This run uses the IHP SG13G2 PDK with a modified .lib file. The gates' delay, capacitance and power values were changed, so the results differ from those of the original IHP SG13G2. The other PDK files (.lef, .gds, wire RC) are unchanged.

$ cat src/rtl/ifetch_pkg.sv
// Shared types and constants for the instruction-fetch unit.
package ifetch_pkg;

  typedef enum logic [1:0] {
    IDLE = 2'd0,
    REQ  = 2'd1,
    KILL = 2'd2
  } state_t;

  localparam logic [31:0] RESET_PC_DEFAULT = 32'h0040_0000;

  typedef struct packed {
    logic [31:0] pc;
    logic [31:0] inst;
  } fetch_entry_t;

endpackage

$ cat src/rtl/ifetch_fifo.sv
// Show-ahead synchronous FIFO of fetch entries with synchronous flush.
module ifetch_fifo
  import ifetch_pkg::*;
#(
  parameter int unsigned DEPTH = 4
) (
  input  logic                     clk,
  input  logic                     rst_n,
  input  logic                     push,
  input  logic                     pop,
  input  logic                     flush,
  input  fetch_entry_t             din,
  output fetch_entry_t             dout,
  output logic [$clog2(DEPTH):0]   count,
  output logic                     full,
  output logic                     empty
);

  localparam int unsigned AW = $clog2(DEPTH);
  localparam int unsigned CW = AW + 1;

  fetch_entry_t   mem [DEPTH];
  logic [AW-1:0]  wr_ptr;
  logic [AW-1:0]  rd_ptr;
  logic           do_push;
  logic           do_pop;

  assign full    = (count == CW'(DEPTH));
  assign empty   = (count == '0);
  assign do_pop  = pop & ~empty & ~flush;
  // A pop frees the slot this cycle, so push-when-full is still safe.
  assign do_push = push & ~flush & (~full | do_pop);
  assign dout    = mem[rd_ptr];

  always_ff @(posedge clk or negedge rst_n) begin
    if (!rst_n) begin
      wr_ptr <= '0;
      rd_ptr <= '0;
      count  <= '0;
    end else if (flush) begin
      wr_ptr <= '0;
      rd_ptr <= '0;
      count  <= '0;
    end else begin
      if (do_push) wr_ptr <= wr_ptr + AW'(1);
      if (do_pop)  rd_ptr <= rd_ptr + AW'(1);
      case ({do_push, do_pop})
        2'b10:   count <= count + CW'(1);
        2'b01:   count <= count - CW'(1);
        default: count <= count;
      endcase
    end
  end

  always_ff @(posedge clk) begin
    if (do_push) mem[wr_ptr] <= din;
  end

endmodule

$ cat src/rtl/ifetch_unit.sv
// Instruction fetch: one outstanding req/ack read, PC advance pulse, decode FIFO.
// Optional IFETCH_BYPASS_EN forwards read data straight to decode when the FIFO is empty.
module ifetch_unit
  import ifetch_pkg::*;
#(
  parameter int unsigned DEPTH    = 4,
  parameter logic [31:0] RESET_PC = RESET_PC_DEFAULT
) (
  input  logic        clk,
  input  logic        rst_n,
  input  logic [31:0] pc_in,
  output logic        pc_ena,
  input  logic        flush,
  output logic        imem_req,
  output logic [31:0] imem_addr,
  input  logic        imem_ack,
  input  logic [31:0] imem_rdata,
  output logic        inst_valid,
  output logic [31:0] inst,
  output logic [31:0] inst_pc,
  input  logic        inst_ready
);

  localparam int unsigned CW = $clog2(DEPTH) + 1;

  state_t         state;
  fetch_entry_t   head;
  fetch_entry_t   din;
  logic [CW-1:0]  count;
  logic [CW-1:0]  next_count;
  logic           empty;
  logic           full;
  logic           push;
  logic           pop;
  logic           bypass;

  assign pc_ena = (state == REQ) & imem_ack & ~flush;

`ifdef IFETCH_BYPASS_EN
  assign bypass = pc_ena & empty;
`else
  assign bypass = 1'b0;
`endif

  assign inst_valid = ~empty | bypass;
  assign inst       = ~empty ? head.inst : (bypass ? imem_rdata : '0);
  assign inst_pc    = ~empty ? head.pc   : (bypass ? imem_addr  : '0);

  // A bypassed word that decode takes immediately never occupies a slot.
  assign push = pc_ena & ~(bypass & inst_ready);
  assign pop  = ~empty & inst_ready & ~flush;
  assign din  = '{pc: imem_addr, inst: imem_rdata};

  always_comb begin
    next_count = count;
    if (push) next_count = next_count + CW'(1);
    if (pop)  next_count = next_count - CW'(1);
  end

  ifetch_fifo #(.DEPTH(DEPTH)) u_fifo (
    .clk   (clk),
    .rst_n (rst_n),
    .push  (push),
    .pop   (pop),
    .flush (flush),
    .din   (din),
    .dout  (head),
    .count (count),
    .full  (full),
    .empty (empty)
  );

  always_ff @(posedge clk or negedge rst_n) begin
    if (!rst_n) begin
      state     <= IDLE;
      imem_req  <= 1'b0;
      imem_addr <= RESET_PC;
    end else begin
      case (state)
        IDLE: begin
          if (!flush && !full) begin
            state     <= REQ;
            imem_req  <= 1'b1;
            imem_addr <= pc_in;
          end
        end
        REQ: begin
          if (imem_ack) begin
            if (!flush && next_count != CW'(DEPTH)) begin
              imem_addr <= pc_in;
            end else begin
              state    <= IDLE;
              imem_req <= 1'b0;
            end
          end else if (flush) begin
            // The request stays up; its data is discarded when it lands.
            state <= KILL;
          end
        end
        KILL: begin
          if (imem_ack) begin
            state    <= IDLE;
            imem_req <= 1'b0;
          end
        end
        default: begin
          state    <= IDLE;
          imem_req <= 1'b0;
        end
      endcase
    end
  end

endmodule
$ cat config.mk
export PLATFORM = ihp-sg13g2
export DESIGN_NAME = ifetch_unit
export DESIGN_NICKNAME = d
export VERILOG_FILES = /design/src/rtl/ifetch_pkg.sv /design/src/rtl/ifetch_fifo.sv /design/src/rtl/ifetch_unit.sv
export SDC_FILE = /design/constraint.sdc
export NUM_CORES = 1
export LEC_CHECK = 0
export BUFFER_PORTS_ARGS = -buffer_cell sg13g2_buf_2
export CORE_MARGIN = 22
export CORE_UTILIZATION = 25
export DETAILED_ROUTE_END_ITERATION = 7
export LIB_FILES = /design/modified/sg13g2_stdcell_typ_1p20V_25C.lib
export SETUP_SLACK_MARGIN = 0.05
export SYNTH_ARGS = -nofsm -noshare
export SYNTH_HDL_FRONTEND = slang
export SYNTH_HIERARCHICAL = 1
export SYNTH_SLANG_ARGS = --single-unit
$ cat constraint.sdc
create_clock -name clk -period 3.4 [get_ports clk]
set_input_delay 0.17 -clock clk [delete_from_list [all_inputs] [get_ports clk]]
set_output_delay 0.17 -clock clk [all_outputs]
set_load 0.05 [all_outputs]
$ cat ihp-sg13g2_excerpts/config.mk
# From ihp-sg13g2/config.mk (excerpt)
# A value set with ?= is a default, which the design's own settings replace.
export DONT_USE_CELLS += \
sg13g2_lgcp_1 \
sg13g2_sighold \
sg13g2_slgcp_1 \
sg13g2_dfrbp_2
export CORE_MARGIN ?= 17.5
export PLACE_DENSITY ?= 0.65
export MIN_ROUTING_LAYER    ?= Metal2
export MAX_ROUTING_LAYER    ?= Metal5
$ cat ihp-sg13g2_excerpts/tech.lef
# From ihp-sg13g2/lef/sg13g2_tech.lef (excerpt)
LAYER Metal1
  TYPE ROUTING ;
  DIRECTION HORIZONTAL ;
  PITCH 0.42 ;
  WIDTH 0.16 ;
END Metal1
LAYER Metal2
  TYPE ROUTING ;
  DIRECTION VERTICAL ;
  PITCH 0.48 ;
  WIDTH 0.20 ;
END Metal2
LAYER Metal3
  TYPE ROUTING ;
  DIRECTION HORIZONTAL ;
  PITCH 0.42 ;
  WIDTH 0.20 ;
END Metal3
LAYER Metal4
  TYPE ROUTING ;
  DIRECTION VERTICAL ;
  PITCH 0.48 ;
  WIDTH 0.20 ;
END Metal4
LAYER Metal5
  TYPE ROUTING ;
  DIRECTION HORIZONTAL ;
  PITCH 0.42 ;
  WIDTH 0.20 ;
END Metal5
# From ihp-sg13g2/lef/sg13g2_stdcell.lef (excerpt)
SITE CoreSite
  CLASS CORE ;
  SIZE 0.48 BY 3.78 ;
END CoreSite
$ cat ihp-sg13g2_excerpts/setRC.tcl
# From ihp-sg13g2/setRC.tcl (excerpt)
# Resistance in kohm and capacitance in pF, per um of wire. Final timing uses extracted values instead.
set_layer_rc -layer Metal2 -resistance 2.53519E-03 -capacitance 1.69121E-04
set_layer_rc -layer Metal3 -resistance 1.54329E-03 -capacitance 1.82832E-04
set_layer_rc -layer Metal4 -resistance 6.31424E-04 -capacitance 1.66454E-04
set_layer_rc -layer Metal5 -resistance 6.84051E-04 -capacitance 8.57431E-05
set_wire_rc -signal -resistance 2.07259E-03 -capacitance 1.73072E-04
set_wire_rc -clock -resistance 2.48603E-03 -capacitance 1.44812E-04
$ cat ihp-sg13g2_excerpts/modified/cells.lib
/* modified .lib (not the original values) */
/* Excerpt of the modified library that the flow read. Cells: for some kinds of gate, the type with
   the most total area after synthesis of run 1. It also covers part of the worst setup path after
   synthesis of run 1. Some of that path's arcs have their delay table, with only the index points
   near the path's slews and loads. Where several tables fit an arc's edges, the slowest sets its
   delay; tables that set no delay on this path are left out. The other tables are samples, cut to
   their first index points. Everything else is left out. */
/* /design/modified/sg13g2_stdcell_typ_1p20V_25C.lib (modified) */
library (sg13g2_stdcell_typ_1p20V_25C) {
  delay_model : table_lookup;
  capacitive_load_unit (1,pf);
  leakage_power_unit : "1pW";
  time_unit : "1ns";
  voltage_unit : "1V";
  input_threshold_pct_fall : 50;
  input_threshold_pct_rise : 50;
  nom_voltage : 1.2;
  output_threshold_pct_fall : 50;
  output_threshold_pct_rise : 50;
  slew_lower_threshold_pct_fall : 20;
  slew_lower_threshold_pct_rise : 20;
  slew_upper_threshold_pct_fall : 80;
  slew_upper_threshold_pct_rise : 80;
  power_lut_template (POWER_7x7ds1) {
    variable_1 : input_transition_time;
    variable_2 : total_output_net_capacitance;
  }
  lu_table_template (TIMING_DELAY_7x7ds1) {
    variable_1 : input_net_transition;
    variable_2 : total_output_net_capacitance;
  }
  power_lut_template (passive_POWER_7x1ds1) {
    variable_1 : input_transition_time;
  }
  cell (sg13g2_a21oi_1) {
    area : 9.072;
    cell_leakage_power : 186.598;
    pin (Y) {
      direction : "output";
      function : "!((A1*A2)+B1)";
      max_capacitance : 0.3;
    }
    pin (A1) {
      direction : "input";
      capacitance : 0.00358656;
    }
    pin (A2) {
      direction : "input";
      capacitance : 0.00362889;
    }
    pin (B1) {
      direction : "input";
      capacitance : 0.00342517;
    }
  }
  cell (sg13g2_a21oi_2) {
    area : 14.5152;
    pin (Y) {
      direction : "output";
      function : "!((A1*A2)+B1)";
      max_capacitance : 0.6;
      timing () {
        related_pin : "A2";
        timing_sense : negative_unate;
        timing_type : combinational;
        cell_fall (TIMING_DELAY_7x7ds1) {
          index_1 ("0.0966, 0.174, 0.3294");
          index_2 ("0.001, 0.0468");
          values ( \
            "0.110608, 0.282252", \
            "0.139485, 0.334204", \
            "0.179177, 0.420001" \
          );
        }
      }
    }
    pin (A1) {
      direction : "input";
      capacitance : 0.00691752;
    }
    pin (A2) {
      direction : "input";
      capacitance : 0.00723553;
    }
    pin (B1) {
      direction : "input";
      capacitance : 0.00671173;
    }
  }
  cell (sg13g2_and4_1) {
    area : 14.5152;
    cell_leakage_power : 326.604;
    pin (X) {
      direction : "output";
      function : "(A*B*C*D)";
      max_capacitance : 0.3;
      timing () {
        related_pin : "A";
        timing_sense : positive_unate;
        timing_type : combinational;
        cell_rise (TIMING_DELAY_7x7ds1) {
          index_1 ("0.0186, 0.0966, 0.174");
          index_2 ("0.001, 0.0234");
          values ( \
            "0.196845, 0.340204", \
            "0.248878, 0.393424", \
            "0.291375, 0.437508" \
          );
        }
      }
    }
    pin (A) {
      direction : "input";
      capacitance : 0.00253565;
    }
    pin (B) {
      direction : "input";
      capacitance : 0.0026705;
    }
    pin (C) {
      direction : "input";
      capacitance : 0.00266557;
    }
    pin (D) {
      direction : "input";
      capacitance : 0.00267409;
    }
  }
  cell (sg13g2_buf_1) {
    area : 7.2576;
    pin (X) {
      direction : "output";
      function : "A";
      max_capacitance : 0.3;
      timing () {
        related_pin : "A";
        timing_sense : positive_unate;
        timing_type : combinational;
        cell_rise (TIMING_DELAY_7x7ds1) {
          index_1 ("0.0186, 0.0966, 0.174");
          index_2 ("0.0234, 0.039");
          values ( \
            "0.153369, 0.211325", \
            "0.198473, 0.256524", \
            "0.227136, 0.285076" \
          );
        }
      }
    }
    pin (A) {
      direction : "input";
      capacitance : 0.0026708;
    }
  }
  cell (sg13g2_buf_16) {
    area : 45.36;
    cell_leakage_power : 3241.81;
    pin (X) {
      direction : "output";
      function : "A";
      max_capacitance : 4.8;
      internal_power () {
        related_pin : "A";
        rise_power (POWER_7x7ds1) {
          index_1 ("0.0186, 0.0966, 0.174");
          index_2 ("0.001, 0.3744, 0.624");
          values ( \
            "0.0849671, 0.0945543, 0.0951933", \
            "0.083631, 0.0902854, 0.0924938", \
            "0.084992, 0.088827, 0.0894881" \
          );
        }
      }
    }
    pin (A) {
      direction : "input";
      capacitance : 0.0201189;
    }
  }
  cell (sg13g2_buf_8) {
    area : 23.5872;
    pin (X) {
      direction : "output";
      function : "A";
      max_capacitance : 2.4;
      timing () {
        related_pin : "A";
        timing_sense : positive_unate;
        timing_type : combinational;
        cell_rise (TIMING_DELAY_7x7ds1) {
          index_1 ("0.0966, 0.174");
          index_2 ("0.001, 0.1872");
          values ( \
            "0.124592, 0.223034", \
            "0.157307, 0.25836" \
          );
        }
      }
    }
    pin (A) {
      direction : "input";
      capacitance : 0.0101076;
    }
  }
  cell (sg13g2_dfrbpq_1) {
    area : 48.9888;
    cell_leakage_power : 1260.97;
    pin (Q) {
      direction : "output";
      function : "IQ";
      max_capacitance : 0.3;
      timing () {
        related_pin : "CLK";
        timing_sense : non_unate;
        timing_type : rising_edge;
        cell_fall (TIMING_DELAY_7x7ds1) {
          index_1 ("0.0186, 0.0966, 0.174");
          index_2 ("0.001, 0.0234, 0.039, 0.0648");
          values ( \
            "0.158914, 0.215392, 0.251043, 0.309885", \
            "0.197651, 0.254259, 0.290051, 0.348862", \
            "0.223692, 0.28027, 0.316024, 0.374816" \
          );
        }
      }
    }
    pin (CLK) {
      direction : "input";
      capacitance : 0.00304665;
      internal_power () {
        rise_power (passive_POWER_7x1ds1) {
          index_1 ("0.0186, 0.0966, 0.174");
          values ( \
            "0.0132562, 0.0127926, 0.0128243" \
          );
        }
      }
    }
    pin (D) {
      direction : "input";
      capacitance : 0.00156158;
    }
    pin (RESET_B) {
      direction : "input";
      capacitance : 0.00559533;
    }
    ff (IQ,IQN) {
      clear : "RESET_B'";
      clocked_on : "CLK";
      next_state : "D";
    }
  }
  cell (sg13g2_inv_1) {
    area : 5.4432;
    cell_leakage_power : 140.497;
    pin (Y) {
      direction : "output";
      function : "!(A)";
      max_capacitance : 0.3;
      timing () {
        related_pin : "A";
        timing_sense : negative_unate;
        timing_type : combinational;
        cell_rise (TIMING_DELAY_7x7ds1) {
          index_1 ("0.0186, 0.0966");
          index_2 ("0.001, 0.0234, 0.039");
          values ( \
            "0.0374278, 0.154512, 0.233209", \
            "0.0724968, 0.23183, 0.313662" \
          );
        }
      }
    }
    pin (A) {
      direction : "input";
      capacitance : 0.00367034;
    }
  }
  cell (sg13g2_mux2_1) {
    area : 18.144;
    cell_leakage_power : 495.141;
    pin (X) {
      direction : "output";
      function : "(!S*A0)+(S*A1)";
      max_capacitance : 0.3;
      timing () {
        related_pin : "S";
        timing_sense : negative_unate;
        timing_type : combinational;
        when : "(A0 * !A1)";
        cell_fall (TIMING_DELAY_7x7ds1) {
          index_1 ("0.0186, 0.0966");
          index_2 ("0.001, 0.0234, 0.039");
          values ( \
            "0.261967, 0.386853, 0.455133", \
            "0.325065, 0.449814, 0.518325" \
          );
        }
      }
      internal_power () {
        related_pin : "S";
        rise_power (POWER_7x7ds1) {
          index_1 ("0.0186, 0.0966, 0.174");
          index_2 ("0.001, 0.0234");
          values ( \
            "0.014069, 0.0146589", \
            "0.0139274, 0.0144874", \
            "0.0138791, 0.0143293" \
          );
        }
      }
    }
    pin (A0) {
      direction : "input";
      capacitance : 0.00330885;
    }
    pin (A1) {
      direction : "input";
      capacitance : 0.00343269;
    }
    pin (S) {
      direction : "input";
      capacitance : 0.00600987;
    }
  }
  cell (sg13g2_nand3_1) {
    area : 9.072;
    cell_leakage_power : 123.802;
    pin (Y) {
      direction : "output";
      function : "!(A*B*C)";
      max_capacitance : 0.3;
    }
    pin (A) {
      direction : "input";
      capacitance : 0.00305256;
    }
    pin (B) {
      direction : "input";
      capacitance : 0.00319006;
    }
    pin (C) {
      direction : "input";
      capacitance : 0.00315792;
    }
  }
  cell (sg13g2_nand3b_1) {
    area : 12.7008;
    pin (Y) {
      direction : "output";
      function : "!(!A_N*B*C)";
      max_capacitance : 0.3;
      timing () {
        related_pin : "C";
        timing_sense : negative_unate;
        timing_type : combinational;
        cell_rise (TIMING_DELAY_7x7ds1) {
          index_1 ("0.0966, 0.174");
          index_2 ("0.001, 0.0234");
          values ( \
            "0.0826288, 0.185997", \
            "0.106198, 0.233383" \
          );
        }
      }
    }
    pin (A_N) {
      direction : "input";
      capacitance : 0.00235591;
    }
    pin (B) {
      direction : "input";
      capacitance : 0.00315148;
    }
    pin (C) {
      direction : "input";
      capacitance : 0.00316923;
    }
  }
  cell (sg13g2_nor2b_1) {
    area : 9.072;
    cell_leakage_power : 319.132;
    pin (Y) {
      direction : "output";
      function : "!(A+!B_N)";
      max_capacitance : 0.3;
    }
    pin (A) {
      direction : "input";
      capacitance : 0.003362;
    }
    pin (B_N) {
      direction : "input";
      capacitance : 0.00260582;
    }
  }
  cell (sg13g2_nor2b_2) {
    area : 12.7008;
    pin (Y) {
      direction : "output";
      function : "!(A+!B_N)";
      max_capacitance : 0.6;
      timing () {
        related_pin : "A";
        timing_sense : negative_unate;
        timing_type : combinational;
        cell_rise (TIMING_DELAY_7x7ds1) {
          index_1 ("0.0186, 0.0966");
          index_2 ("0.001, 0.0468, 0.078");
          values ( \
            "0.054685, 0.297114, 0.457624", \
            "0.0913234, 0.359993, 0.520751" \
          );
        }
      }
    }
    pin (A) {
      direction : "input";
      capacitance : 0.0065224;
    }
    pin (B_N) {
      direction : "input";
      capacitance : 0.00308254;
    }
  }
  cell (sg13g2_o21ai_1) {
    area : 9.072;
    cell_leakage_power : 316.6;
    pin (Y) {
      direction : "output";
      function : "!((A1+A2)*B1)";
      max_capacitance : 0.3;
      timing () {
        related_pin : "A1";
        timing_sense : negative_unate;
        timing_type : combinational;
        cell_rise (TIMING_DELAY_7x7ds1) {
          index_1 ("0.0186, 0.0966");
          index_2 ("0.001, 0.0234");
          values ( \
            "0.124994, 0.418182", \
            "0.178301, 0.47878" \
          );
        }
      }
    }
    pin (A1) {
      direction : "input";
      capacitance : 0.0034727;
    }
    pin (A2) {
      direction : "input";
      capacitance : 0.00344082;
    }
    pin (B1) {
      direction : "input";
      capacitance : 0.00330592;
    }
  }
  cell (sg13g2_or2_1) {
    area : 9.072;
    cell_leakage_power : 151.661;
    pin (X) {
      direction : "output";
      function : "(A+B)";
      max_capacitance : 0.3;
      timing () {
        related_pin : "A";
        timing_sense : positive_unate;
        timing_type : combinational;
        cell_rise (TIMING_DELAY_7x7ds1) {
          index_1 ("0.0186, 0.0966, 0.174");
          index_2 ("0.001, 0.0234");
          values ( \
            "0.069331, 0.150479", \
            "0.115042, 0.196834", \
            "0.144521, 0.227383" \
          );
        }
      }
    }
    pin (A) {
      direction : "input";
      capacitance : 0.00251812;
    }
    pin (B) {
      direction : "input";
      capacitance : 0.00234306;
    }
  }
  cell (sg13g2_tiehi) {
    area : 7.2576;
    cell_leakage_power : 76.6473;
    pin (L_HI) {
      direction : "output";
      function : "1";
    }
  }
  cell (sg13g2_xnor2_1) {
    area : 14.5152;
    cell_leakage_power : 282.412;
    pin (Y) {
      direction : "output";
      function : "!(A^B)";
      max_capacitance : 0.3;
      timing () {
        related_pin : "A";
        timing_sense : non_unate;
        timing_type : combinational;
        cell_rise (TIMING_DELAY_7x7ds1) {
          index_1 ("0.0186, 0.0966");
          index_2 ("0.001, 0.0234");
          values ( \
            "0.0772425, 0.264709", \
            "0.116352, 0.310388" \
          );
        }
      }
    }
    pin (A) {
      direction : "input";
      capacitance : 0.00668993;
    }
    pin (B) {
      direction : "input";
      capacitance : 0.00605509;
    }
  }
}
The following results are with the modified .lib, not the original.
* Word level (Yosys, flattened, before mapping) *
Memories as Yosys holds them, arrays and structs flattened.
Cells that the tools add are included.

word-level totals
  memories = 1
  flip-flop bits (word level) = 42
  memory bits (writable) = 256
  output and inout port bits = 99
  word-level logic and storage cells = 77
  bits of input ports = 69

memory list
  name        depth  bits a word  read ports  clocked after Yosys merged registers in  wr ports  line               text
  u_fifo.mem  4      64           1           0                                        1         ifetch_fifo.sv:22  fetch_entry_t mem [DEPTH];

cells by class
  muxes and demuxes = 27
  add/sub/neg operators = 5
  bitwise operators = 12
  eq/ne operators = 13
  reductions and logical operators = 13

operators with widths
  cell                                                 number
  2-to-1 mux 32 bit                                    5
  one-hot mux 32 bit (2 select lines)                  1
  2-to-1 mux 2 bit                                     9
  AND reduction 4 bit                                  3
  2-to-1 mux 3 bit                                     3
  != test 3 bit, second input constant                 3
  AND 1 bit                                            8
  != test 2 bit, second input constant                 4
  2-to-1 mux 1 bit                                     6
  one-hot mux 2 bit (3 select lines)                   1
  one-hot mux 3 bit (2 select lines)                   1
  nonzero test 2 bit                                   3
  subtractor 3 x 1 -> 3 bit, second input constant     2
  adder 2 x 1 -> 2 bit, second input constant          2
  equality test 2 x 1 -> 1 bit, second input constant  2
  equality test 2 bit, second input constant           2
  adder 3 x 1 -> 3 bit, second input constant          1
  equality test 3 bit, second input constant           1
  logical NOT 3 bit                                    1
  NOT 1 bit                                            3
  one-hot mux 1 bit (3 select lines)                   1
  nonzero test 3 bit                                   1
  logical AND 1 bit                                    2
  logical NOT 1 bit                                    2
  3 further kinds                                      3

* Depth between registers and ports, before layout *
Gate-level depths: netlist of run 1.

  depth after elaboration = 11
  gate-level depth with buffers = 12
  depth with buffers taken out = 6

* Hierarchy *
Netlist of run 1, hierarchy kept.

by module, submodules not included
  module       area each (sq um)  cells each  times used  sequential area each (sq um)
  ifetch_fifo  21776.4            678         1           12884.1
  ifetch_unit  3387.4             183         1           1714.6

* Worst setup path before layout of run 1 *
OpenSTA, ideal clock, no wires.

  kind = register to register
  start = register u_fifo.count[1]
  end = memory u_fifo/mem[0][54] (netlist bit)
  data required time = 3.255 ns
  path buffers = 6
  stages on the path, launching flop included = 13
  clock period less this slack = 2.732 ns
  setup time = 0.145 ns
  arrival = 2.586 ns
  setup slack = 0.668 ns
  path through = dfrbpq_1 buf_16 nor3_1 buf_4 buf_1 nor2_1 buf_8 nor2b_2 a21oi_2 nand3b_1 buf_8 buf_16 mux2_1

between the ends
  longest elaborated chain between the ends = 10
  elaborated cells between the ends (all ways) = 12
  those cells by class = 1 x eq/ne; 2 x mux; 8 x bitwise; 1 x reduce/logical

ends and longest elaborated chain
  item                                    line               text
  start, declared                         ifetch_fifo.sv:14  output logic [$clog2(DEPTH):0] count,
  start signal, assigned                  ifetch_fifo.sv:48  2'b10: count <= count + CW'(1);
  start signal, assigned                  ifetch_fifo.sv:49  2'b01: count <= count - CW'(1);
  start signal, assigned                  ifetch_fifo.sv:50  default: count <= count;
  logical NOT 3 bit                       ifetch_fifo.sv:29  assign empty = (count == '0);
  via empty                               ifetch_unit.sv:31  logic empty;
  NOT 1 bit                               ifetch_unit.sv:51  assign pop = ~empty & inst_ready & ~flush;
  AND 1 bit (2 in a row)                  ifetch_unit.sv:51
  via pop                                 ifetch_unit.sv:34  logic pop;
  AND 1 bit (2 in a row)                  ifetch_fifo.sv:30  assign do_pop = pop & ~empty & ~flush;
  bitwise OR 1 bit                        ifetch_fifo.sv:32  assign do_push = push & ~flush & (~full | do_pop);
  AND 1 bit                               ifetch_fifo.sv:32
  2-to-1 mux 1 bit                        ifetch_fifo.sv:56  if (do_push) mem[wr_ptr] <= din;
  2-to-1 mux 1 bit (implied by the code)  ifetch_fifo.sv:56
  end, declared                           ifetch_fifo.sv:22

The timed path passes the listed nets, and every way through them passes these cells.

* Cells and area after synthesis of run 1, for the excerpt's cell types *
cells by type
  library cell      number  area (sq um)
  dfrbpq_1          298     14598.7
  mux2_1            286     5189.2
  buf_16            19      861.8
  nor2b_1           67      607.8
  buf_8             16      377.4
  buf_1             15      108.9
  inv_1             12      65.3
  a21oi_1           7       63.5
  a21oi_2           4       58.1
  xnor2_1           4       58.1
  nand3_1           5       45.4
  nand3b_1          3       38.1
  and4_1            2       29.0
  o21ai_1           3       27.2
  or2_1             2       18.1
  nor2b_2           1       12.7
  tiehi             1       7.3
  other types (19)  116     2997.4
  total             861     25163.9

* Slew, load and delay along the worst setup path after synthesis of run 1 *
OpenSTA, ideal clock, no wires.

start of the path
  kind = register to register
  launch clock arrival = 0.0000 ns

arcs
  library cell  arc     edges       input transition (ns)  fanout  load (pF)  cell delay (ns)  arrival at the output (ns)
  dfrbpq_1      CLK->Q  rise->fall  0.0000                 4       0.0288     0.2185           0.2185
  buf_16        A->X    fall->fall  0.0976                 10      0.0342     0.1417           0.3602
  nor3_1        B->Y    fall->rise  0.0333                 3       0.0114     0.3006           0.6607
  buf_4         A->X    rise->rise  0.3259                 5       0.0181     0.2669           0.9276
  buf_1         A->X    rise->rise  0.0654                 10      0.0315     0.2106           1.1382
  nor2_1        A->Y    rise->fall  0.1816                 1       0.0099     0.1868           1.3250
  buf_8         A->X    fall->fall  0.1277                 9       0.0338     0.1623           1.4872
  nor2b_2       A->Y    fall->rise  0.0426                 2       0.0147     0.1408           1.6281
  a21oi_2       A2->Y   rise->fall  0.1445                 3       0.0121     0.1736           1.8016
  nand3b_1      C->Y    fall->rise  0.1366                 1       0.0103     0.1427           1.9443
  buf_8         A->X    rise->rise  0.1102                 10      0.1470     0.2078           2.1522
  buf_16        A->X    rise->rise  0.1152                 10      0.0606     0.1484           2.3006
  mux2_1        S->X    rise->fall  0.0441                 1       0.0016     0.2858           2.5863

end of the path
  arrival = 2.5863 ns
  data required time = 3.2546 ns
  setup slack = 0.6683 ns

The following results are with the modified .lib, not the original.
==> results of run 1 <==
## how the worst max path moves through the flow
| stage | to | slack, ns | depth (start not counted) |
|---|---|---|---|
| floorplan | u_fifo/mem[0][54] | 0.67 | 12 |
| global placement | inst_pc[1] | 0.48 | 9 |
| finish | inst[1] | 0.47 | 5 |
| global route | inst_pc[0] | 0.12 | 9 |
| detailed placement | inst_pc[0] | 0.46 | 9 |
| CTS | inst_pc[0] | 0.09 | 9 |
## through the flow
| step | cells | setup slack [ns] | utilization (%) |
|---|---|---|---|
| global route | 1379 | 0.119 | 30.4 |
| floorplan | 1116 | 0.668 | - |
| global placement | 1327 | 0.479 | 28.1 |
| finish | 1379 | 0.466 | 30.4 |
| detailed placement | 1327 | 0.456 | 28.1 |
| CTS | 1378 | 0.0906 | 30.4 |
## routing by layer
metal | part of all wire [%] | global-route usage, %
Metal2 | 47 | 9.74
Metal4 | 0.50 | 0
Metal3 | 53 | 9.18
Metal5 | 0 | 0
## cells in the mapped netlist, drive strengths merged
library cell and n:
nand4 2, mux2 289, nor2b 68, buf 59, nand3 5, nand2 6, nand2b 4, nor3 3
inv 12, and4 2, a21o 1, nor4 2, a21oi 11, and3 1, xor2 1, tiehi 1
a221oi 3, dfrbpq 298, or4 1, o21ai 3, or2 2, xnor2 4, nor2 12, nand3b 3
mux4 64, a22oi 1, and2 3
## flip-flops by register name, summed over array words and instances, names as in the netlist
name	cells
state	2
imem_req	1
u_fifo/rd_ptr	2
imem_addr	32
u_fifo/count	3
u_fifo/wr_ptr	2
u_fifo/mem	256
## where the power goes
part	switching [uW]	internal, uW	total, uW
sequential	213	6330	6540
combinational	437	782	1220
clock	1170	2470	3640
## critical path, cell delays in order (launching register included)
cell and delay, ns:
dfrbpq_1 0.36, buf_2 0.38, buf_1 0.51, mux4_1 0.68, nor2b_1 0.20, buf_2 0.22
## area by class of cell
type | count | share of cell area [%]
sequential | 298 | 48.2
multi-input combinational | 491 | 29.8
timing repair buffer | 272 | 8.08
clock buffer | 50 | 7.49
tie | 256 | 6.14
inverter | 12 | 0.216
## logic make-up after synthesis
kind of cell / count (synthesis) / synth area share, %
multiplexers: 353 / 30.6
flip-flops: 298 / 58.0
AND/OR/NAND/NOR: 114 / 4.19
buffers and inverters: 71 / 6.07
AO/OA/AOI/OAI: 19 / 0.858
XOR/XNOR: 5 / 0.288
other: 1 / 0.0288
## timing repair
action                                  CTS  global route
resized for setup                         1             2
pin swaps                                 0             0
hold buffers                              1             1
cloned                                    0             0
endpoints found under the setup margin    8            11
hold endpoints to repair                  1             1
==> metrics.cfg, run 1 <==
[final_layout]
antenna_cells = 0
mostFrequentLayoutCell = dfrbpq_1
mostFrequentLayoutCells = dfrbpq_1, mux2_1, tiehi, buf_2, buf_1
area_growth_pct = 20.3
multi_input_area_sq_mm = 0.00903
design_area_sq_mm = 0.0303
drive_gt1_share_pct = 18.5
fin_nets = 1447
fillers = 6279
register_area_sq_mm = 0.0146

[clock_tree]
clock-root-buffer = buf_16
clk_pin_slew_ns = 0.03
worstSkewPairLatency_ns = 0.40
cts_tree = done
cts_htree_levels = 3
cts.path.max_buffers = 3
postCtsSetupBuffers = 0
numCtsBuffers = 47
clock-sinks = 298

[timing]
hold_violations = 0
fanout_violations = 0
finalMaxSlewViolations = 0
max_slew_margin_pct = 76.6
max_freq_ghz = 0.341
skew_ns = 0.00820
tightest_slew_ns = 0.587
hold_slack_ns = 0.0598
final.setup.tns_ns = 0
period_minus_slack_ns = 2.93
post-route-period-util_pct = 86.3
setup_viol = 0
rsz0062_at_grt = no

[grt]
grt_pass1_wl_um = 70400
grt_pass1_vias = 9053
gr-total-overflow = 0
grtUsageTotal_pct = 4.73
antenna_found_initial = 0
grt_max_degree = 9

[floorplanning]
die_y_um = 361
coreArea_sq_mm = 0.0994
taps = 0
start_util_pct = 25.3
num_io_pins = 168
num_rows = 83
dieWidth_um = 361
fp.dieArea_sq_mm = 0.131

[yosys]
synth_top_area_share_pct = 58.0
synth_area_sq_mm = 0.0252
synth_top_area_cell = dfrbpq_1
synth-seq-area-share_pct = 58.0
synthTopCellsByArea = dfrbpq_1, mux2_1, mux4_1
synth_warnings = 4
synth_cell_types = 36
syn_inst = 861
ys_ff_latch = 298
synth_area_per_cell_sq_um = 29.2

[power]
finalPower_uw = 11400
peakVddDrop_mv = 3.46
leakagePower_uw = 6.35
power_density_mw_per_mm2 = 377

[routing]
routed_via_density = 5.63
dr.pass1.iters = 4
wl_per_cell_um = 33.9
wl_metal3_um = 24700
route.vias.total = 7765
postRouteAntennaNets = 0
drc = 0
wl_metal2_um = 21800
routed_wl_um = 46800
wl_metal4_um = 236
initialDrtViolationCount = 236

[critical_path]
critPathArrivalTime_ns = 2.76
critPathLaunchType = flop
crit_fanout = 8
rr_worst_depth = 8
timing.rr.start = state[0]
endpoint_kind = primary output
worstSetupPathType = flop to primary output
worstReg2RegEnd = u_fifo/mem[3][43]
critPathLaunch = u_fifo/rd_ptr[0]
r2r_slack_ns = 0.61
worstPathRequired_ns = 3.23

[placement]
port_buffers = 167
placed_cell_area_sq_mm = 0.0280
gp_congestion = 0.547
hpwl_um = 36600

[run]
cap_violations = 0

[hold_path]
hold_path_class = primary input to flop
holdPathEnd = imem_addr[1]
min_from = pc_in[1]
hold_depth = 2

[status]
outcome = finished, final reports clean

Note: power is estimated with default switching activity, not from simulation.
==> inputs of run 2 (changes only) <==
- CORE_UTILIZATION: 25 -> 40
- PLACE_DENSITY: default -> 0.69
- TNS_END_PERCENT: default -> 10
The following results are with the modified .lib, not the original.
==> metrics.cfg, run 2 (synthesis gave the netlist of run 1 again) <==
[critical_path]
slowest_stage = buf_1
timing.rr.start = state[0]
rr_worst_depth = 8
critical_path.cell_chain = nor3_1 > buf_1 > buf_1 > buf_1 > buf_1 > nor2b_1 > buf_2
crit_fanout = 8
worstPathRequired_ns = 3.23
r2r_slack_ns = 0.74
worstSetupPathType = flop to primary output
worstReg2RegEnd = u_fifo/mem[0][35]
critical_path.top_delay_family = buffers and inverters
slowest_delay_ns = 0.40
crit_buf_inv = 5
endpoint_kind = primary output
critPathArrivalTime_ns = 2.79
critPathLaunchType = flop
crit_top_cell = buf_1

[placement]
hpwl_um = 32700
gp_congestion = 0.533
port_buffers = 167
placed_cell_area_sq_mm = 0.0279
dpl.cell_count = 1327

[timing]
rsz0062_at_grt = no
setup_viol = 0
max_freq_ghz = 0.337
tightest_slew_ns = 0.615
post-route-period-util_pct = 87.2
period_minus_slack_ns = 2.96
final.setup.tns_ns = 0
finalMaxSlewViolations = 0
fanout_violations = 0
max_slew_margin_pct = 75.5
skew_ns = 0.0120
hold_violations = 0

[clock_tree]
worstSkewPairLatency_ns = 0.46
cts_tree = done
postCtsSetupBuffers = 0
cts.path.max_buffers = 3
cts_htree_levels = 3
clock-root-buffer = buf_8
clock-sinks = 298
numCtsBuffers = 47
clk_pin_slew_ns = 0.04

[power]
pwr-share-seq_pct = 58.7
switching_share_pct = 15.7
intPower_uw = 9370
leakagePower_uw = 3.31
p_sw_uw = 1750
peakVddDrop_mv = 3.45
clockPowerShare_pct = 30.1
power_density_mw_per_mm2 = 364
finalPower_uw = 11100
power_frac_comb_pct = 11.2

[floorplanning]
die_y_um = 295
dieWidth_um = 295
start_util_pct = 40.3
fp.dieArea_sq_mm = 0.0869
num_rows = 66
taps = 0
num_io_pins = 168
coreArea_sq_mm = 0.0625

[final_layout]
area_growth_pct = 21.3
mostFrequentLayoutCell = dfrbpq_1
design_area_sq_mm = 0.0305
fillers = 3337
layout.cells.non_filler = 1410
largest_reg_flops = 256
mostFrequentLayoutCells = dfrbpq_1, mux2_1, tiehi, buf_2, buf_1
largest-register = u_fifo/mem
antenna_cells = 0
reg.largest.list = u_fifo/mem (256), imem_addr (32), u_fifo/count (3)
drive_gt1_share_pct = 17.9
fin_nets = 1478

[hold_path]
min_from = flush
holdPathEnd = state[1]
hold_depth = 3
hold_path_class = primary input to flop

[routing]
drc = 0
dr.pass1.iters = 4
routed_via_density = 5.57
route.vias.total = 7857
postRouteAntennaNets = 0
initialDrtViolationCount = 285
wl_per_cell_um = 30.7
routed_wl_um = 43300

[grt]
grtUsageTotal_pct = 6.55
grt_pass1_vias = 9128
antenna_found_initial = 0
gr-total-overflow = 0
grt_pass1_wl_um = 65900
grt_max_degree = 9

[run]
cap_violations = 0

[status]
outcome = finished, final reports clean

==> run 2: cell count changes in the layout (fill, tap and decap cells not counted) <==
cell / delta
buf_1: +3
buf_2: +2
dlygate4sd3_1: +31
buf_4: -3
buf_16: -9
buf_8: +7
==> run 2: what timing repair did <==
item,CTS,global route
endpoints found under the hold margin,33,0
resized for setup,0,0
hold buffers,33,0
==> run 2: how the worst max path moves through the flow <==
stage	start	end	slack (ns)	cells after the start
5_1_grt	u_fifo/count[1]	inst[30]	0.19	7
3_5_place_dp	flush	u_fifo/mem[0][35]	0.66	10
4_1_cts	u_fifo/count[1]	inst[30]	0.39	7
6_report	u_fifo/count[1]	inst[30]	0.44	7
2_1_floorplan	u_fifo/count[1]	u_fifo/mem[0][54]	0.67	12
3_3_place_gp	flush	u_fifo/mem[0][35]	0.74	10
==> run 2: layout make-up <==
type	instances	area (sq um)	share of cell area (%)
Clock buffer	50	2070	6.79
Inverter	12	65.3	0.214
Tie cell	256	1860	6.09
Timing Repair Buffer	303	2900	9.50
Sequential cell	298	14600	47.8
Multi-Input combinational cell	491	9030	29.6
==> run 2: per-layer routing <==
layer   vias to the layer above  routed length (um)  share of wire [%]  global-route usage [%]
Metal1                     4287                   -                  -                       -
Metal2                     3541               21800                 50                    14.6
Metal3                       29               21400                 49                    11.8
Metal4                        0                 143               0.33                       0
Metal5                        -                   0                  0                       0
==> run 2: through the flow <==
stage          util (%)  worst slack, ns  hold WS [ns]
2_1_floorplan         -            0.668         0.237
6_report           48.8            0.436        0.0464
3_5_place_dp       44.7            0.663         0.408
3_3_place_gp       44.7            0.743         0.404
5_1_grt            48.8            0.192        0.0191
4_1_cts            48.8            0.386        0.0158
==> run 2: power groups by stage <==
stage	Clock, uW	Combinational, uW	Sequential [uW]
final	3350	1240	6530
after global routing	3510	1320	6570
after CTS	3380	1250	6540
after detailed placement	0	1210	6600
after global placement	0	1210	6600
after floorplan	0	896	6630
==> run 2: worst register-to-register path, stage by stage (launching register included) <==
cell and delay, ns:
dfrbpq_1 0.24, nand3b_1 0.23, nor2_1 0.31, inv_1 0.22, a21oi_2 0.22, nand3b_1 0.31
buf_2 0.30, buf_1 0.31, mux2_2 0.39
==> inputs of run 3 (changes only) <==
- SYNTH_HIERARCHICAL: 1 -> default
The following results are with the modified .lib, not the original.
==> metrics.cfg, run 3 <==
[clock_tree]
clock-sinks = 298
postCtsSetupBuffers = 0
cts_tree = done
ctsHoldBuffers = 28
cts.path.max_buffers = 3
cts_htree_levels = 3
clock-root-buffer = buf_8
worstSkewPairLatency_ns = 0.46
cts_resized = 0
clk_pin_slew_ns = 0.04
numCtsBuffers = 47

[timing]
final.setup.tns_ns = 0
hold_slack_ns = 0.0237
period_minus_slack_ns = 2.92
tightest_slew_ns = 0.563
finalMaxSlewViolations = 0
skew_ns = 0.0122
fanout_violations = 0
hold_violations = 0
setup_viol = 0
post-route-period-util_pct = 85.8
max_freq_ghz = 0.343
max_slew_margin_pct = 77.6
rsz0062_at_grt = no

[final_layout]
fin_nets = 1459
mostFrequentLayoutCells = dfrbpq_1, tiehi, mux2_1, buf_2, mux2_2
layout.cells.non_filler = 1391
antenna_cells = 0
reg.largest.list = u_fifo.mem (256), imem_addr (32), u_fifo.count (3)
fillers = 3260
area_growth_pct = 22.8
multi_input_area_sq_mm = 0.00913
largest_reg_flops = 256
register_area_sq_mm = 0.0146
mostFrequentLayoutCell = dfrbpq_1
largest-register = u_fifo.mem
drive_gt1_share_pct = 23.3

[yosys]
syn_inst = 862
synth_top_area_share_pct = 58.7
synth_top_area_cell = dfrbpq_1
synth_most_common_cell = dfrbpq_1
synth_area_per_cell_sq_um = 28.8
synthFlopType = dfrbpq_1
ys_ff_latch = 298
synth_area_sq_mm = 0.0249
synthTopCellsByCount = dfrbpq_1, mux2_1, mux2_2
synthTopCellsByArea = dfrbpq_1, mux2_1, mux4_1
synth_warnings = 1
synth_cell_types = 33
synth-seq-area-share_pct = 58.7

[routing]
drc = 0
initialDrtViolationCount = 257
routed_wl_um = 44200
postRouteAntennaNets = 0
dr.pass1.iters = 4
wl_per_cell_um = 31.8
routed_via_density = 5.52
route.vias.total = 7672

[critical_path]
r2r_slack_ns = 0.60
rr_worst_depth = 6
crit_fanout = 8
critPathArrivalTime_ns = 2.75
worstPathRequired_ns = 3.23
critPathLaunch = u_fifo.rd_ptr[0]
endpoint = inst[17]
crit_top_cell = buf_2
critPathLaunchType = flop
slowest_stage = mux4_1
endpoint_kind = primary output
slowest_delay_ns = 0.66
critical_path.cell_chain = buf_2 > buf_1 > mux4_1 > nor2b_1 > buf_2
timing.rr.start = state[1]
worstSetupPathType = flop to primary output
worstReg2RegEnd = u_fifo.mem[2][31]

[placement]
dpl.cell_count = 1312
hpwl_um = 33000
port_buffers = 167
gp_congestion = 0.521

[floorplanning]
start_util_pct = 40.6
coreArea_sq_mm = 0.0612
taps = 0
num_io_pins = 168
fp.dieArea_sq_mm = 0.0860
die_y_um = 293
num_rows = 65
dieWidth_um = 293

[power]
leakagePower_uw = 3.21
pwr-share-seq_pct = 57.9
power_frac_comb_pct = 14.2
power_density_mw_per_mm2 = 394
intPower_uw = 10000
p_sw_uw = 2010
peakVddDrop_mv = 5.39
switching_share_pct = 16.7
finalPower_uw = 12000
clockPowerShare_pct = 28.0

[grt]
grtUsageTotal_pct = 6.68
grt_pass1_vias = 8820
antenna_found_initial = 0
gr-total-overflow = 0
grt_max_degree = 9
grt_pass1_wl_um = 66000

[status]
outcome = finished, final reports clean

[hold_path]
hold_path_class = primary input to flop

[run]
cap_violations = 0

-- run 3: cell count changes after synthesis, sizes merged, moves of 2 or more --
cell | previous run | this run
nor2b | 68 | 72
a221oi | 3 | 1
o21ai | 3 | 10
inv | 12 | 6
xnor2 | 4 | 2
nand4 | 2 | 0
buf | 59 | 65
nand3 | 5 | 3
and2 | 3 | 1
a21oi | 11 | 6
nand2 | 6 | 8
xor2 | 1 | 3
-- run 3: per-stage QoR --
stage	instance area (sq um)	setup WS [ns]	util [%]
3_3_place_gp	28000	0.666	45.7
2_1_floorplan	26700	1.18	-
3_5_place_dp	28000	0.561	45.7
6_report	30500	0.482	49.9
4_1_cts	30500	0.374	49.8
5_1_grt	30500	0.231	49.9
-- run 3: final cells by class --
class	instances	area share, %
Sequential cell	298	47.8
Multi-Input combinational cell	492	29.9
Timing Repair Buffer	289	9.26
Clock buffer	50	6.79
Tie cell	256	6.09
Inverter	6	0.107
-- run 3: worst max-delay path: cells and delay by family (launching register included) --
family,cells,cell delay [ns]
buffers and inverters,3,1.12
multiplexers,1,0.66
flip-flops,1,0.31
AND/OR/NAND/NOR,1,0.18
-- run 3: worst min-delay path by stage --
stage	to	from	slack (ns)	cells after the start
5_1_grt	imem_addr[8]	pc_in[8]	0.008	2
3_3_place_gp	u_fifo.mem[1][54]	u_fifo.mem[1][54]	0.34	2
6_report	imem_addr[8]	pc_in[8]	0.02	2
3_5_place_dp	u_fifo.mem[0][54]	u_fifo.mem[0][54]	0.36	2
2_1_floorplan	state[1]	imem_ack	0.24	1
4_1_cts	imem_addr[20]	pc_in[20]	0.003	2
-- run 3: per-layer routing --
layer / vias to the layer above / routed length (um) / track usage (%)
Metal1: 4253 / - / -
Metal2: 3399 / 23800 / 16.0
Metal3: 20 / 20300 / 11.2
Metal4: 0 / 76 / 0
Metal5: - / 0 / 0
-- run 3: power groups by stage --
stage	clock, uW	sequential [uW]	combinational, uW
5_1_grt	3530	7020	1800
4_1_cts	3410	6970	1720
6_report	3370	6960	1700
3_3_place_gp	0	7020	1670
2_1_floorplan	0	7040	1290
3_5_place_dp	0	7040	1680
-- run 3: logic make-up (layout without fill, tap and decap cells) --
group,after synthesis,count (layout),share of synthesized area (%)
other,1,256,0.0292
AO/OA/AOI/OAI,19,19,0.759
flip-flops,298,298,58.7
AND/OR/NAND/NOR,116,116,4.30
XOR/XNOR,5,5,0.292
buffers and inverters,71,345,4.48
multiplexers,352,352,31.4
